===== config.mk =====
export PLATFORM = ihp-sg13g2
export DESIGN_NAME = counter_mod_n
export DESIGN_NICKNAME = d
export VERILOG_FILES = /design/src/rtl/counter_mod_n.sv
export SDC_FILE = /design/constraint.sdc
export NUM_CORES = 1
export LEC_CHECK = 0
export ABC_AREA = 1
export BUFFER_PORTS_ARGS = -buffer_cell sg13g2_buf_4
export CAP_MARGIN = 20
export CORE_AREA = 17 17 80 83
export CTS_CLUSTER_DIAMETER = 40
export DETAILED_ROUTE_END_ITERATION = 8
export DIE_AREA = 0 0 97 100
export HOLD_SLACK_MARGIN = 0.08
export SYNTH_ARGS = -nofsm -noshare
export SYNTH_HDL_FRONTEND = slang
export SYNTH_SLANG_ARGS = --single-unit

===== constraint.sdc =====
create_clock -name Clk -period 1.4 [get_ports Clk]
set_input_delay 0.14 -clock Clk [delete_from_list [all_inputs] [get_ports Clk]]
set_output_delay 0.14 -clock Clk [all_outputs]
set_load 0.02 [all_outputs]

===== src/rtl/counter_mod_n.sv =====
// -----------------------------------------------------------------------------
// counter_mod_n
//
// Purpose:
//    Modulo-N up/down counter used as a digit stage in alarm-clock chains
//    (seconds/minutes 0-9 and 0-5, hours 0-9 and 0-2). A digit advances on
//    Up or Down when Enable is high, can be loaded synchronously, and reports
//    wrap-around through the combinational CARRY/BORROW outputs so the next
//    digit can step in the same clock cycle. Out-of-range loads force the
//    count to 0 and raise LD_ERR for exactly one cycle.
//
// Parameters:
//    WIDTH  bit width of COUNT and IN_VAL (2**WIDTH >= MOD)
//    Modulus parameter: COUNT stays within 0..MOD-1 (MOD >= 2)
//    WRAP   1 = wrap at the limits, 0 = saturate at MOD-1 / 0
//
// Ports:
//    Clk     in   1      clock, all state changes on the rising edge
//    Clr     in   1      asynchronous active-low reset
//    Enable  in   1      qualifies LD, Up and Down; 0 = hold
//    LD      in   1      synchronous load of IN_VAL
//    Up      in   1      count up one step
//    Down    in   1      count down one step
//    IN_VAL  in   WIDTH  load value
//    COUNT   out  WIDTH  registered count value
//    CARRY   out  1      up-step requested while COUNT == MOD-1
//    BORROW  out  1      down-step requested while COUNT == 0
//    LD_ERR  out  1      one-cycle pulse after an out-of-range load
// -----------------------------------------------------------------------------
module counter_mod_n #(
   parameter int WIDTH = 4,
   parameter int MOD   = 10,
   parameter bit WRAP  = 1'b1
) (
   input  logic             Clk,
   input  logic             Clr,
   input  logic             Enable,
   input  logic             LD,
   input  logic             Up,
   input  logic             Down,
   input  logic [WIDTH-1:0] IN_VAL,
   output logic [WIDTH-1:0] COUNT,
   output logic             CARRY,
   output logic             BORROW,
   output logic             LD_ERR
);

   // The top count value always fits in WIDTH bits, whereas MOD itself does
   // not when MOD == 2**WIDTH, so the load range check widens by one bit instead.
   localparam logic [WIDTH-1:0] MAX_COUNT = WIDTH'(MOD - 1);
   localparam logic [WIDTH:0]   MOD_EXT   = (WIDTH + 1)'(MOD);
   localparam logic [WIDTH-1:0] ONE       = WIDTH'(1);

   logic [WIDTH-1:0] next_count;
   logic             next_ld_err;
   logic             at_max;
   logic             at_zero;
   logic             in_range;

   // Limit detection shared by the next-state logic and the cascade outputs.
   always_comb begin
      at_max   = (COUNT == MAX_COUNT);
      at_zero  = (COUNT == '0);
      in_range = ({1'b0, IN_VAL} < MOD_EXT);
   end

   // Next-state selection in priority order: disabled, load, conflicting
   // Up+Down, up step, down step, idle. LD_ERR only survives the cycle that
   // follows a bad load, so every other path clears it.
   always_comb begin
      next_count  = COUNT;
      next_ld_err = 1'b0;
      if (!Enable) begin
         next_count = COUNT;
      end else if (LD) begin
         if (in_range) begin
            next_count = IN_VAL;
         end else begin
            next_count  = '0;
            next_ld_err = 1'b1;
         end
      end else if (Up && Down) begin
         next_count = COUNT;
      end else if (Up) begin
         if (!at_max) begin
            next_count = COUNT + ONE;
         end else if (WRAP) begin
            next_count = '0;
         end
      end else if (Down) begin
         if (!at_zero) begin
            next_count = COUNT - ONE;
         end else if (WRAP) begin
            next_count = MAX_COUNT;
         end
      end
   end

   // Count register and load-error flag; Clr low clears both immediately.
   always_ff @(posedge Clk or negedge Clr) begin
      if (!Clr) begin
         COUNT  <= '0;
         LD_ERR <= 1'b0;
      end else begin
         COUNT  <= next_count;
         LD_ERR <= next_ld_err;
      end
   end

   // Cascade outputs are combinational so the next digit can be enabled in
   // the same cycle. They fire on the attempt even when WRAP=0 saturates.
   always_comb begin
      CARRY  = Enable & Up & ~Down & ~LD & at_max;
      BORROW = Enable & Down & ~Up & ~LD & at_zero;
   end

endmodule


===== ihp-sg13g2_excerpts/config.mk =====
# Some lines of ihp-sg13g2/config.mk
# The design's config.mk overrides what is set with ?=.
export DONT_USE_CELLS += \
sg13g2_lgcp_1 \
sg13g2_sighold \
sg13g2_slgcp_1 \
sg13g2_dfrbp_2
export IO_PLACER_V ?= Metal2
export IO_PLACER_H ?= Metal3
export MIN_ROUTING_LAYER    ?= Metal2
export MAX_ROUTING_LAYER    ?= Metal5

===== ihp-sg13g2_excerpts/tech.lef =====
# Some lines of ihp-sg13g2/lef/sg13g2_tech.lef
LAYER Metal2
  TYPE ROUTING ;
  DIRECTION VERTICAL ;
  PITCH 0.48 ;
  WIDTH 0.20 ;
END Metal2
LAYER Metal3
  TYPE ROUTING ;
  DIRECTION HORIZONTAL ;
  PITCH 0.42 ;
  WIDTH 0.20 ;
END Metal3
LAYER Metal4
  TYPE ROUTING ;
  DIRECTION VERTICAL ;
  PITCH 0.48 ;
  WIDTH 0.20 ;
END Metal4
LAYER Metal5
  TYPE ROUTING ;
  DIRECTION HORIZONTAL ;
  PITCH 0.42 ;
  WIDTH 0.20 ;
END Metal5
# Some lines of ihp-sg13g2/lef/sg13g2_stdcell.lef
SITE CoreSite
  CLASS CORE ;
  SIZE 0.48 BY 3.78 ;
END CoreSite

===== ihp-sg13g2_excerpts/setRC.tcl =====
# Some lines of ihp-sg13g2/setRC.tcl
# Resistance in kohm and capacitance in pF, per um of wire. Final timing uses extracted values instead.
set_layer_rc -layer Metal2 -resistance 2.53519E-03 -capacitance 1.69121E-04
set_layer_rc -layer Metal3 -resistance 1.54329E-03 -capacitance 1.82832E-04
set_layer_rc -layer Metal4 -resistance 6.31424E-04 -capacitance 1.66454E-04
set_layer_rc -layer Metal5 -resistance 6.84051E-04 -capacitance 8.57431E-05
set_wire_rc -signal -resistance 2.07259E-03 -capacitance 1.73072E-04
set_wire_rc -clock -resistance 2.48603E-03 -capacitance 1.44812E-04

===== ihp-sg13g2_excerpts/cells.lib =====
/* An excerpt, not the whole library; the values are those that the flow read. Cells: for some kinds
   of gate, the type with the most instances after synthesis (run 1). Some cells of the worst setup
   path after layout (run 1) are included. Delay tables are given for some arcs of that path.
   Everything else is left out. */
/* ihp-sg13g2/lib/sg13g2_stdcell_typ_1p20V_25C.lib */
library (sg13g2_stdcell_typ_1p20V_25C) {
  delay_model : table_lookup;
  capacitive_load_unit (1,pf);
  leakage_power_unit : "1pW";
  time_unit : "1ns";
  voltage_unit : "1V";
  input_threshold_pct_fall : 50;
  input_threshold_pct_rise : 50;
  nom_temperature : 25;
  nom_voltage : 1.2;
  output_threshold_pct_fall : 50;
  output_threshold_pct_rise : 50;
  slew_lower_threshold_pct_fall : 20;
  slew_lower_threshold_pct_rise : 20;
  slew_upper_threshold_pct_fall : 80;
  slew_upper_threshold_pct_rise : 80;
  operating_conditions (sg13g2_stdcell_typ_1p20V_25C) {
    process : 1;
    temperature : 25;
    voltage : 1.2;
  }
  lu_table_template (TIMING_DELAY_7x7ds1) {
    variable_1 : input_net_transition;
    variable_2 : total_output_net_capacitance;
  }
  cell (sg13g2_a21oi_1) {
    area : 9.072;
    cell_leakage_power : 114.477;
    pin (Y) {
      direction : "output";
      function : "!((A1*A2)+B1)";
    }
    pin (A1) {
      direction : "input";
      capacitance : 0.00301392;
    }
    pin (A2) {
      direction : "input";
      capacitance : 0.00304949;
    }
    pin (B1) {
      direction : "input";
      capacitance : 0.00287829;
    }
  }
  cell (sg13g2_buf_4) {
    area : 14.5152;
    pin (X) {
      direction : "output";
      function : "A";
      timing () {
        related_pin : "A";
        timing_sense : positive_unate;
        timing_type : combinational;
        cell_rise (TIMING_DELAY_7x7ds1) {
          index_1 ("0.0186, 0.0966, 0.174, 0.3294, 0.6408, 1.263, 2.5074");
          index_2 ("0.001, 0.0936, 0.156, 0.2592, 0.432, 0.72, 1.2");
          values ( \
            "0.0708627, 0.146472, 0.190494, 0.262318, 0.382614, 0.582578, 0.915767", \
            "0.112562, 0.189354, 0.233147, 0.305124, 0.425221, 0.625319, 0.958699", \
            "0.142069, 0.221334, 0.264958, 0.336668, 0.456993, 0.657009, 0.989728", \
            "0.186016, 0.270647, 0.313167, 0.384914, 0.504516, 0.704125, 1.03711", \
            "0.250398, 0.343617, 0.387176, 0.458528, 0.576566, 0.774763, 1.10751", \
            "0.343592, 0.452729, 0.497676, 0.567669, 0.685707, 0.882699, 1.21466", \
            "0.476174, 0.609273, 0.659483, 0.731131, 0.84833, 1.04444, 1.3752" \
          );
        }
      }
    }
    pin (A) {
      direction : "input";
      capacitance : 0.00370215;
    }
  }
  cell (sg13g2_dfrbpq_1) {
    area : 48.9888;
    cell_leakage_power : 510.516;
    pin (Q) {
      direction : "output";
      function : "IQ";
    }
    pin (CLK) {
      direction : "input";
      capacitance : 0.00276968;
    }
    pin (D) {
      direction : "input";
      capacitance : 0.00141962;
    }
    pin (RESET_B) {
      direction : "input";
      capacitance : 0.00508666;
    }
    ff (IQ,IQN) {
      clear : "RESET_B'";
      clocked_on : "CLK";
      next_state : "D";
    }
  }
  cell (sg13g2_inv_1) {
    area : 5.4432;
    cell_leakage_power : 63.0032;
    pin (Y) {
      direction : "output";
      function : "!(A)";
    }
    pin (A) {
      direction : "input";
      capacitance : 0.00286745;
    }
  }
  cell (sg13g2_inv_4) {
    area : 10.8864;
    pin (Y) {
      direction : "output";
      function : "!(A)";
      timing () {
        related_pin : "A";
        timing_sense : negative_unate;
        timing_type : combinational;
        cell_fall (TIMING_DELAY_7x7ds1) {
          index_1 ("0.0186, 0.0966, 0.174, 0.3294, 0.6408, 1.263, 2.5074");
          index_2 ("0.001, 0.0936, 0.156, 0.2592, 0.432, 0.72, 1.2");
          values ( \
            "0.0162646, 0.0721143, 0.106943, 0.164463, 0.260761, 0.421334, 0.688736", \
            "0.0319803, 0.117677, 0.155566, 0.214491, 0.310953, 0.471342, 0.73874", \
            "0.0399339, 0.151627, 0.196367, 0.260684, 0.359729, 0.520436, 0.787565", \
            "0.0498548, 0.202455, 0.260076, 0.338028, 0.4494, 0.616963, 0.884761", \
            "0.0632911, 0.277363, 0.355427, 0.458509, 0.59727, 0.791468, 1.07765", \
            "0.0809626, 0.381209, 0.492814, 0.63427, 0.822692, 1.06998, 1.41155", \
            "0.10351, 0.516585, 0.67809, 0.883321, 1.14304, 1.48649, 1.93155" \
          );
        }
      }
    }
    pin (A) {
      direction : "input";
      capacitance : 0.0112211;
    }
  }
  cell (sg13g2_nand2_1) {
    area : 7.2576;
    cell_leakage_power : 81.2456;
    pin (Y) {
      direction : "output";
      function : "!(A*B)";
    }
    pin (A) {
      direction : "input";
      capacitance : 0.00288593;
    }
    pin (B) {
      direction : "input";
      capacitance : 0.00297812;
    }
  }
  cell (sg13g2_nor2_1) {
    area : 7.2576;
    cell_leakage_power : 82.9235;
    pin (Y) {
      direction : "output";
      function : "!(A+B)";
    }
    pin (A) {
      direction : "input";
      capacitance : 0.00304068;
    }
    pin (B) {
      direction : "input";
      capacitance : 0.00291906;
    }
  }
}

## Yosys cells after proc, flatten, opt, wreduce, memory -nomap -nowiden

Cells that the tools add are included.

| word-level totals | value |
|---|---|
| output and inout port bits | 7 |
| logic and storage cells | 32 |
| bits in registers | 5 |
| input port bits | 10 |

| cells by class | value |
|---|---|
| multiplexer cells | 10 |
| reductions and logical operators | 4 |
| bitwise gates (word level) | 11 |
| equal/unequal tests | 2 |
| $lt $le $gt $ge | 1 |
| $add $sub $neg | 2 |

Operator list:

| cell | count |
|---|---|
| 4-bit two-way mux | 7 |
| 1-bit bitwise AND | 8 |
| 4-bit by 1-bit adder with 4-bit output, second input constant | 1 |
| 4-bit equality test, second input constant | 1 |
| 4-bit zero test | 1 |
| 4-bit < comparator, second input constant | 1 |
| 4-bit by 1-bit subtractor with 4-bit output, second input constant | 1 |
| 1-bit two-way mux | 3 |
| 1-bit NOT | 3 |
| 3-bit AND reduction | 1 |
| 3-bit nonzero test | 1 |
| 2-bit != test, second input constant | 1 |
| 1-bit logical AND | 1 |

## Longest topological paths before layout

Gate-level depths: netlist (run 1).

| depth | value |
|---|---|
| depth after elaboration | 6 |
| depth in mapped cells | 8 |
| depth with buffers taken out | 8 |

## Least setup slack after synthesis (run 1)

Ideal clock, no wire load.

| timing | value |
|---|---|
| path type | flip-flop to output port |
| start | register COUNT[0] |
| end | output CARRY |
| path buffers | 0 |
| arrival | 766 ps |
| path slack | 494 ps |
| data required time | 1260 ps |
| stages on the path, launching flop included | 5 |
| cell sequence | dfrbpq_1 -> inv_4 -> nor2_2 -> nand2_2 -> nor4_1 |

| on the way | value |
|---|---|
| word-level cells in the longest chain between the ends | 2 |

RTL lines:

| what | RTL line | RTL |
|---|---|---|
| start: declaration | 42 | `output logic [WIDTH-1:0] COUNT,` |
| start signal: assignment | 105 | `COUNT <= next_count;` |
| 4-bit equality test | 62 | `at_max = (COUNT == MAX_COUNT);` |
| 1-bit bitwise AND | 113 | `CARRY = Enable & Up & ~Down & ~LD & at_max;` |
| end: declaration | 43 | `output logic CARRY,` |

Every way passes these cells.

## Worst setup path after layout (run 1)

Ends and elaborated chain as after synthesis.

## Cells and area after synthesis (run 1), for the excerpt's cell types

Instances and area:

| cell type | count | total area (um^2) |
|---|---|---|
| nand2_1 | 14 | 101.6 |
| a21oi_1 | 8 | 72.6 |
| nor2_1 | 8 | 58.1 |
| dfrbpq_1 | 5 | 244.9 |
| inv_1 | 5 | 27.2 |
| inv_4 | 3 | 32.7 |
| other types (14) | 29 | 306.6 |
| total | 72 | 843.7 |

## Slew, load and delay along the final worst setup path (run 1)

Loads are pin plus wire capacitance. Wire resistance can move a delay away from a plain table lookup.

| start of the path | value |
|---|---|
| path type | flip-flop to output port |
| launch clock arrival | 0.1426 ns |

Arcs:

| cell type | arc | edge in and out | input wire delay (ns) | input slew (ns) | fanout | load capacitance (pF) | cell delay (ns) |
|---|---|---|---|---|---|---|---|
| dfrbpq_1 | CLK->Q | rise->rise | 0.0000 | 0.0386 | 6 | 0.0404 | 0.2783 |
| inv_4 | A->Y | rise->fall | 0.0006 | 0.1689 | 3 | 0.0142 | 0.0551 |
| nor2_2 | B->Y | fall->rise | 0.0001 | 0.0390 | 2 | 0.0121 | 0.0719 |
| nand2_2 | B->Y | rise->fall | 0.0001 | 0.0736 | 2 | 0.0098 | 0.0711 |
| nor4_1 | D->Y | fall->rise | 0.0001 | 0.0490 | 1 | 0.0054 | 0.1334 |
| buf_4 | A->X | rise->rise | 0.0000 | 0.1503 | 1 | 0.0230 | 0.1516 |

| at the end point | value |
|---|---|
| arrival | 0.9052 ns |
| data required time | 1.2600 ns |
| path slack | 0.3548 ns |

==> out/metrics.csv, run 1 <==
stage,metric,value,unit
status,outcome,"complete, no violations",
yosys,Post-Syn Area per Cell,11.7,sq um
timing,f_max,0.957,GHz
pwr,Flop pwr share,49.9,%
global_route,GR Util All Layers,2.82,%
timing,unrepaired setup endpoints after global routing,false,
clocking,Resized Gates After CTS,0,
floorplan,Rows,16,
floorplan,Die Y,100,um
worst_setup_path,crit path DAT,0.91,ns
worst_setup_path,worst r2r dst,COUNT[1]$_DFFE_PN0P_,
place,Port Buffer Count,16,
global_route,total gr overflow,0,
yosys,Seq cells post-synth,5,
yosys,Synth Cell Area,844,sq um
clocking,cts bufs inserted,3,
timing,measured slew at the worst slew-check pin,0.169,ns
clocking,CTS tree,built,
timing,hold violation count in the final report,0,
clocking,clk slew on worst S/H paths,0.04,ns
final_layout,final net count,103,
global_route,pin count of the biggest net entering global routing,8,
yosys,most frequent cell after synthesis,nand2_1,
clocking,CTS Buffer Depth,2,
pwr,Sw Ratio,31.5,%
route,wire length on Metal2,907,um
yosys,ys flop type,dfrbpq_1,
pwr,Comb pwr share,34.1,%
pwr,maximum vdd drop,1.40,mV
worst_setup_path,crit path capture type,primary output,
route,Metal3 wire len,850,um
timing,post-layout minimum cycle time,1.05,ns
global_route,first-pass GRT wire length,2890,um
yosys,top cell type's share of synthesized area,29.0,%
worst_setup_path,CP max stage cell,dfrbpq_1,
floorplan,die area,9700,sq um
yosys,complex-gate fraction of the synthesized area,10.8,%
yosys,Post-Syn Nets,82,
yosys,post-synthesis mux area share,0,%
floorplan,Initial Utilization,22.4,%
worst_setup_path,CP peak stage delay,0.28,ns
place,placed cell area,1080,sq um
yosys,Yosys warning total,1,
floorplan,die outline width,97,um
pwr,internal power,0.348,mW
worst_setup_path,critical path type,register to primary output,
clocking,Post-CTS Hold Fix Bufs,0,
clocking,setup bufs post-CTS,0,
timing,setup TNS,0,ns
route,Final ANT Viol Nets,0,
worst_setup_path,crit-path max FO,6,
worst_setup_path,CP endpoint,CARRY,
place,gpl congestion,0.498,
pwr,Clock Power Share,16.0,%
route,drt drc,0,
pwr,switching power,0.160,mW
timing,fin. max-slew vios,0,
floorplan,core area,3770,sq um
min_path,HP Class,primary input to register,
yosys,xor/xnor share of the synthesized area,1.72,%
worst_setup_path,Reg2Reg Depth,8,
timing,skew final,0.00220,ns
yosys,sequential share of the synthesized area,29.0,%
clocking,clk root buf,buf_2,
final_layout,share of layout cells above drive strength 1,40.2,%
worst_setup_path,sequence of cells on the critical path,inv_4 > nor2_2 > nand2_2 > nor4_1 > buf_4,
route,TritonRoute pass-1 iters,4,
worst_setup_path,Worst Setup SP,COUNT[0]$_DFFE_PN0P_,
clocking,clk sinks,5,
global_route,initial antenna violation count,0,
yosys,post-synthesis cell count,72,
clocking,Clock Latency Late Sink,0.14,ns
route,vias per std cell,5.08,
final_layout,Finished Cell Area,1110,sq um
route,Highest Signal Layer,Metal3,
place,HPWL Detailed,1520,um
final_layout,FILL cells,272,
route,total routed wirelength,1760,um
final_layout,area growth from synthesis to layout,31.4,%
worst_setup_path,internal reg-to-reg setup slack,0.53,ns
route,vias,467,
final_layout,Antenna diodes,0,
route,WL Metal4,0,um
worst_setup_path,Critical Path Start Type,register,
floorplan,Ports,17,
yosys,Post-synth top cells,"nand2_1, a21oi_1, nor2_1, nand2_2",
timing,"Setup violations, final",0,
yosys,Synth area leaders,"dfrbpq_1, nand2_1, a21oi_1",
yosys,main combinational cell family by area after synthesis,simple AND/OR/NAND/NOR gates,
pwr,LEAKAGE,171,nW
timing,pins over their fanout limit,0,
global_route,vias in the first global route,479,
worst_setup_path,"Req. time, crit path",1.26,ns
worst_setup_path,worst r2r src,COUNT[1]$_DFFE_PN0P_,
pwr,Pwr Total,0.509,mW
route,routed len/inst,19.1,um
yosys,leading area contributor after synthesis,dfrbpq_1,
run,total of max-cap violations,0,
timing,period utilisation layout,74.7,%
route,DRT iter0 DRCs,17,
yosys,simple logic cell fraction of the synthesized area,48.4,%
floorplan,Tapcells,0,
pwr,pwr dens,459,nW/um^2
clocking,H-tree levels,1,
timing,relative slew slack,93.3,%
yosys,Synth cell types,20,
state kept, by name, indices dropped and copies added, names as in the netlist:
register	flops
LD_ERR	1
COUNT	4
critical path: cells and delay by family (launching register included):
kind | cells | cell delay, ns
buffers and inverters | 2 | 0.21
flip-flops | 1 | 0.28
AND/OR/NAND/NOR | 3 | 0.27
power groups by stage:
stage / clock network, mW / logic, mW / registers (mW)
3_3_place_gp: 0 / 0.172 / 0.256
3_5_place_dp: 0 / 0.174 / 0.256
2_1_floorplan: 0 / 0.0931 / 0.264
6_report: 0.0814 / 0.173 / 0.254
5_1_grt: 0.0954 / 0.192 / 0.258
4_1_cts: 0.0825 / 0.175 / 0.255
metal layers:
| layer | GRT usage [%] | vias up |
|---|---|---|
| Metal2 | 6.93 | 193 |
| Metal4 | 0 | 0 |
| Metal3 | 4.67 | 0 |
| Metal5 | 0 | - |
| Metal1 | - | 274 |
cells in the final DEF, fill, tap and decap left out, types with 3 or more instances in the layout:
cell / count
inv_4: 3
buf_4: 16
inv_1: 6
nor2_1: 8
buf_2: 3
nor2_2: 5
nand3_1: 4
dfrbpq_1: 5
nand2_1: 14
nand2_2: 6
a21oi_1: 8
worst min-delay path by stage:
stage,endpoint,slack [ns],from,cells past startpoint
floorplan,LD_ERR$_DFF_PN0_,0.23,Enable,1
global placement,LD_ERR$_DFF_PN0_,0.32,Enable,2
detailed placement,LD_ERR$_DFF_PN0_,0.32,Enable,2
CTS,LD_ERR$_DFF_PN0_,0.17,Enable,2
global route,LD_ERR$_DFF_PN0_,0.15,Enable,2
finish,LD_ERR$_DFF_PN0_,0.17,Enable,2
area by class of cell:
| class | count | area (sq um) | share of cell area [%] |
|---|---|---|---|
| repair buffers | 16 | 232 | 20.9 |
| clock buffers | 3 | 27.2 | 2.45 |
| multi-input cells | 57 | 513 | 46.3 |
| inverters | 10 | 85.3 | 7.69 |
| flip-flops and latches | 5 | 245 | 22.1 |
| clock inverters | 1 | 5.44 | 0.491 |
cells by family after synthesis:
logic type,Yosys count
compound gates,10
buf+inv,10
simple gates,46
flops,5
xor+xnor,1
stage by stage:
step / worst slack, ns / util (%) / hold slack [ns] / cells
after floorplan: 0.494 / - / 0.231 / 72
after global routing: 0.253 / 29.4 / 0.155 / 92
after global placement: 0.530 / 28.5 / 0.324 / 88
final: 0.355 / 29.4 / 0.170 / 92
after detailed placement: 0.530 / 28.5 / 0.320 / 88
after CTS: 0.365 / 29.4 / 0.168 / 92
Power figures use the tool's default switching activity.
==> inputs of run 2 (changes only) <==
Clock period 1.4 ns to 1 ns, I/O delays scaled along.
==> out/metrics.csv, run 2 (synthesized netlist as in run 1, its figures left out) <==
stage,metric,value,unit,change
timing,pins over their fanout limit,0,,unchanged
global_route,pin count of the biggest net entering global routing,8,,unchanged
worst_setup_path,crit path DAT,0.82,ns,-0.09 ns
clocking,cts bufs inserted,3,,unchanged
route,total routed wirelength,1780,um,+1.3%
global_route,first-pass GRT wire length,2890,um,unchanged
floorplan,Rows,16,,unchanged
timing,f_max,1.09,GHz,
place,gpl congestion,0.498,,about the same
final_layout,share of layout cells above drive strength 1,46.2,%,+6.0 points
global_route,total gr overflow,0,,unchanged
timing,period utilisation layout,91.6,%,
route,vias per std cell,5.05,,-0.44%
clocking,clk slew on worst S/H paths,0.04,ns,about the same
global_route,vias in the first global route,479,,unchanged
clocking,Clock Latency Late Sink,0.14,ns,about the same
route,Final ANT Viol Nets,0,,unchanged
clocking,clk root buf,buf_2,,
place,Port Buffer Count,16,,unchanged
clocking,CTS tree,built,,
final_layout,FILL cells,273,,+0.37%
final_layout,final core occ,30.2,%,+0.87 points
pwr,LEAKAGE,168,nW,-1.3%
route,DRT iter0 DRCs,25,,+8
route,routed len/inst,19.1,um,+0.22%
timing,hold slack,0.128,ns,-0.0419 ns
run,total of max-cap violations,0,,unchanged
final_layout,Finished Layout Cells,93,,+1.1%
floorplan,Initial Utilization,22.4,%,unchanged
floorplan,Tapcells,0,,unchanged
timing,relative slew slack,94.3,%,+1.0 points
worst_setup_path,crit-path max FO,6,,unchanged
timing,hold violation count in the final report,0,,unchanged
min_path,HP Class,primary input to register,,
clocking,CTS Buffer Depth,2,,unchanged
final_layout,Largest register FFs,4,,unchanged
floorplan,Die Y,100,um,unchanged
floorplan,die area,9700,sq um,unchanged
final_layout,Antenna diodes,0,,unchanged
timing,fin. max-slew vios,0,,unchanged
floorplan,core area,3770,sq um,unchanged
timing,measured slew at the worst slew-check pin,0.144,ns,-0.0251 ns
pwr,pwr dens,636,nW/um^2,+39%
final_layout,most frequent cells in the layout,"buf_4, nand2_1, nor2_1, a21oi_1, nand2_2",,
route,TritonRoute pass-1 iters,3,,-1
place,Placed Instances,88,,unchanged
worst_setup_path,crit path capture type,primary output,,
clocking,clk sinks,5,,unchanged
route,drt drc,0,,unchanged
status,outcome,"complete, no violations",,
timing,skew final,0.00223,ns,+0.0000369 ns
final_layout,final net count,104,,+0.97%
worst_setup_path,critical path type,register to primary output,,
global_route,initial antenna violation count,0,,unchanged
pwr,Pwr Total,0.725,mW,+43%
final_layout,area growth from synthesis to layout,35.3,%,
floorplan,die outline width,97,um,unchanged
place,HPWL Detailed,1520,um,unchanged
global_route,GR Util All Layers,2.82,%,unchanged
route,vias,470,,+0.64%
final_layout,Largest regs,"COUNT (4), LD_ERR (1)",,
clocking,Post-CTS Hold Fix Bufs,0,,unchanged
worst_setup_path,Critical Path Start Type,register,,
final_layout,"most common cell after layout, fill and taps aside",buf_4,,
final_layout,Top reg by flops,COUNT,,
timing,post-layout minimum cycle time,0.916,ns,
clocking,H-tree levels,1,,unchanged
pwr,maximum vdd drop,2.76,mV,+96%
worst_setup_path,"Req. time, crit path",0.90,ns,-0.36 ns
floorplan,Ports,17,,unchanged
timing,"Setup violations, final",0,,unchanged
-- run 2: routing by layer --
metal | part of all wire (%) | routed length (um) | track usage (%) | vias up
Metal5 | 0 | 0 | 0 | -
Metal3 | 48 | 857 | 4.67 | 0
Metal2 | 52 | 922 | 6.93 | 195
Metal4 | 0 | 0 | 0 | 0
Metal1 | - | - | - | 275
-- run 2: per-stage QoR --
step	setup slack, ns	TNS, ns	instance area, sq um
6_report	0.0840	0	1140
4_1_cts	0.00460	0	1110
3_3_place_gp	0.165	0	1080
3_5_place_dp	0.137	0	1080
2_1_floorplan	0.134	0	844
5_1_grt	-0.00924	-0.00924	1140
-- run 2: layout make-up --
type / instances / area (sq um) / share of cell area [%]
inverter: 10 / 87.1 / 7.63
clock buffer: 3 / 27.2 / 2.38
clock inverter: 1 / 5.44 / 0.477
multi-input combinational: 57 / 532 / 46.6
timing repair buffer: 17 / 240 / 21.0
sequential: 5 / 250 / 21.9
-- run 2: power by group --
| part | internal (mW) | switching (mW) |
|---|---|---|
| sequential | 0.321 | 0.0417 |
| combinational | 0.114 | 0.135 |
| clock | 0.0618 | 0.0520 |
| total | 0.496 | 0.229 |
-- run 2: worst paths after layout --
| kind | cells after the start | slack, ns | to | from |
|---|---|---|---|---|
| hold / removal | 2 | 0.13 | LD_ERR$_DFF_PN0_ | Enable |
| min in group asynchronous | 1 | 0.15 | COUNT[1]$_DFFE_PN0P_ | Clr |
| setup reg to reg | 7 | 0.14 | COUNT[1]$_DFFE_PN0P_ | COUNT[0]$_DFFE_PN0P_ |
| max in group asynchronous | 1 | 0.83 | COUNT[2]$_DFFE_PN0P_ | Clr |
| hold reg to reg | 2 | 0.35 | COUNT[3]$_DFFE_PN0P_ | COUNT[3]$_DFFE_PN0P_ |
| setup / recovery | 4 | 0.08 | BORROW | COUNT[0]$_DFFE_PN0P_ |
-- run 2: critical path, cell delays in order (launching register included) --
cell      delay [ns]
dfrbpq_2        0.23
nor2_2          0.09
nand3_1         0.13
nor3_2          0.09
buf_4           0.12
-- run 2: repair_timing --
item | 4_1_cts | 5_1_grt
gates resized for setup | 0 | 6
setup buffers | 0 | 1
endpoints found under the setup margin | 0 | 2
==> inputs of run 3 (changes only) <==
Settings changed: ABC_AREA 1 to not set, SETUP_SLACK_MARGIN set to 0.1.
==> out/metrics.csv, run 3 <==
stage,metric,value,unit,change
worst_setup_path,internal reg-to-reg setup slack,0.06,ns,-0.08 ns
worst_setup_path,crit path capture type,primary output,,
place,placed cell area,1010,sq um,-5.7%
timing,measured slew at the worst slew-check pin,0.217,ns,+0.0732 ns
pwr,LEAKAGE,164,nW,-2.4%
final_layout,Largest register FFs,4,,unchanged
place,gpl congestion,0.506,,+1.5%
worst_setup_path,critical path type,register to primary output,,
min_path,Min-Delay Path Depth,3,,+1
final_layout,Antenna diodes,0,,unchanged
floorplan,Ports,17,,unchanged
status,outcome,"complete, no violations",,
min_path,HP Class,primary input to register,,
final_layout,multi-input logic area,517,sq um,-2.7%
yosys,Synth area leaders,"dfrbpq_1, a21oi_1, nand2_1",,
final_layout,most frequent cells in the layout,"buf_4, buf_1, buf_2",,
worst_setup_path,crit path DAT,0.86,ns,+0.04 ns
global_route,total gr overflow,0,,unchanged
clocking,clk slew on worst S/H paths,0.04,ns,about the same
clocking,Post-CTS Hold Fix Bufs,0,,unchanged
yosys,Post-Syn Area per Cell,12.9,sq um,+10%
final_layout,area growth from synthesis to layout,62.0,%,
timing,post-layout minimum cycle time,0.963,ns,+0.0467 ns
min_path,hold_sp,LD,,
final_layout,Largest regs,"COUNT (4), LD_ERR (1)",,
yosys,top cell type's share of synthesized area,32.1,%,+3.0 points
place,Port Buffer Count,16,,unchanged
worst_setup_path,"Req. time, crit path",0.90,ns,about the same
yosys,Seq cells post-synth,5,,unchanged
pwr,Pwr Total,0.809,mW,+11%
floorplan,Die Y,100,um,unchanged
global_route,pin count of the biggest net entering global routing,9,,+1
yosys,Synth Cell Area,764,sq um,-9.5%
final_layout,Finished Cell Area,1240,sq um,+8.4%
worst_setup_path,worst r2r dst,COUNT[2]$_DFFE_PN0P_,,
clocking,Clock Latency Late Sink,0.15,ns,about the same
yosys,leading area contributor after synthesis,dfrbpq_1,,
global_route,first-pass GRT wire length,3560,um,+23%
place,HPWL Detailed,1470,um,-3.1%
final_layout,share of layout cells above drive strength 1,41.1,%,-5.2 points
worst_setup_path,worst r2r src,COUNT[2]$_DFFE_PN0P_,,
timing,unrepaired setup endpoints after global routing,true,,
clocking,cts bufs inserted,3,,unchanged
yosys,sequential share of the synthesized area,32.1,%,+3.0 points
pwr,pwr dens,654,nW/um^2,+2.8%
yosys,post-synthesis cell count,59,,-18%
route,vias,556,,+18%
floorplan,core area,3770,sq um,unchanged
worst_setup_path,Critical Path Start Type,register,,
global_route,GR Util All Layers,3.50,%,+0.68 points
clocking,clk sinks,5,,unchanged
final_layout,FILL cells,268,,-1.8%
global_route,initial antenna violation count,0,,unchanged
run,total of max-cap violations,0,,unchanged
route,DRT iter0 DRCs,64,,+160%
route,drt drc,0,,unchanged
route,Final ANT Viol Nets,0,,unchanged
floorplan,Rows,16,,unchanged
final_layout,Seq. cell area,252,sq um,+0.72%
yosys,Post-synth top cells,"a21oi_1, nand2_1, dfrbpq_1, nand2b_1, o21ai_1",,
route,total routed wirelength,2210,um,+24%
timing,pins over their fanout limit,0,,unchanged
route,routed len/inst,23.3,um,+21%
yosys,ys flop type,dfrbpq_1,,
timing,relative slew slack,91.3,%,-2.9 points
clocking,CTS tree,built,,
final_layout,Top reg by flops,COUNT,,
final_layout,final net count,106,,+1.9%
floorplan,Initial Utilization,20.2,%,-2.1 points
timing,skew final,0.00849,ns,+0.00626 ns
yosys,Post-Syn Nets,69,,-16%
route,vias per std cell,5.85,,+16%
final_layout,Finished Layout Cells,95,,+2.2%
timing,hold violation count in the final report,0,,unchanged
clocking,clk root buf,buf_2,,
timing,"Setup violations, final",0,,unchanged
final_layout,"most common cell after layout, fill and taps aside",buf_4,,
pwr,maximum vdd drop,4.96,mV,+80%
route,TritonRoute pass-1 iters,4,,+1
global_route,vias in the first global route,548,,+14%
min_path,Hold EP,LD_ERR$_DFF_PN0_,,
place,Placed Instances,78,,-11%
worst_setup_path,Reg2Reg Depth,5,,-2
timing,f_max,1.04,GHz,-4.9%
timing,hold slack,0.130,ns,+0.00177 ns
clocking,CTS Buffer Depth,2,,unchanged
yosys,Synth cell types,23,,+15%
floorplan,die area,9700,sq um,unchanged
timing,period utilisation layout,96.3,%,+4.7 points
floorplan,Tapcells,0,,unchanged
yosys,Yosys warning total,1,,unchanged
floorplan,die outline width,97,um,unchanged
worst_setup_path,crit-path max FO,5,,-1
clocking,H-tree levels,1,,unchanged
timing,fin. max-slew vios,0,,unchanged
-- run 3: cell families (layout without fill, tap and decap cells) --
kind of cell,count (synthesis),in the layout,share of synthesized area [%]
AOI/OAI and AO/OA,17,17,22.6
xor gates and xnor gates,2,2,3.80
buffers and inverters,6,42,7.13
DFF,5,5,32.1
and+or+nand+nor,29,29,34.4
-- run 3: worst max-delay path by stage --
stage / cells past startpoint / end / from / slack [ns]
after detailed placement: 6 / COUNT[2]$_DFFE_PN0P_ / COUNT[0]$_DFFE_PN0P_ / 0.07
after global placement: 6 / COUNT[2]$_DFFE_PN0P_ / COUNT[0]$_DFFE_PN0P_ / 0.06
after CTS: 4 / BORROW / COUNT[0]$_DFFE_PN0P_ / 0.07
after global routing: 4 / BORROW / COUNT[2]$_DFFE_PN0P_ / -0.01
after floorplan: 6 / COUNT[2]$_DFFE_PN0P_ / COUNT[0]$_DFFE_PN0P_ / 0.10
final: 4 / BORROW / COUNT[2]$_DFFE_PN0P_ / 0.04
-- run 3: layer usage --
layer   wire, um  GRT usage, %
Metal5         0             0
Metal3      1020          5.51
Metal4        78             0
Metal2      1110          9.00
-- run 3: through the flow --
step / setup TNS (ns) / worst slack (ns) / util (%)
finish: 0 / 0.0373 / 32.8
floorplan: 0 / 0.102 / -
global route: -0.0112 / -0.0112 / 32.8
global placement: 0 / 0.0645 / 26.9
CTS: 0 / 0.0691 / 31.0
detailed placement: 0 / 0.0707 / 26.9
-- run 3: worst max-delay path: stages, from the launching register on --
cell and delay (ns):
dfrbpq_2 0.21, nor4_2 0.20, nand2_2 0.09, nor3_2 0.09, buf_4 0.12
-- run 3: report_power, final --
| group | total (mW) | internal, mW | switching [mW] |
|---|---|---|---|
| Clock | 0.117 | 0.0619 | 0.0552 |
| Sequential | 0.350 | 0.320 | 0.0298 |
| Combinational | 0.342 | 0.181 | 0.161 |
-- run 3: layout make-up --
class | instances | share of cell area, %
inverter | 3 | 1.47
multi-input combinational | 48 | 41.8
clock inverter | 1 | 0.440
timing repair buffer | 35 | 33.7
sequential | 5 | 20.4
clock buffer | 3 | 2.20
-- run 3: repair_timing --
action                     CTS  global route
setup endpoints to repair    4             5
setup buffers               10             3
hold endpoints to repair     0             0
gates resized for setup      8            11
pin swaps                    5            12
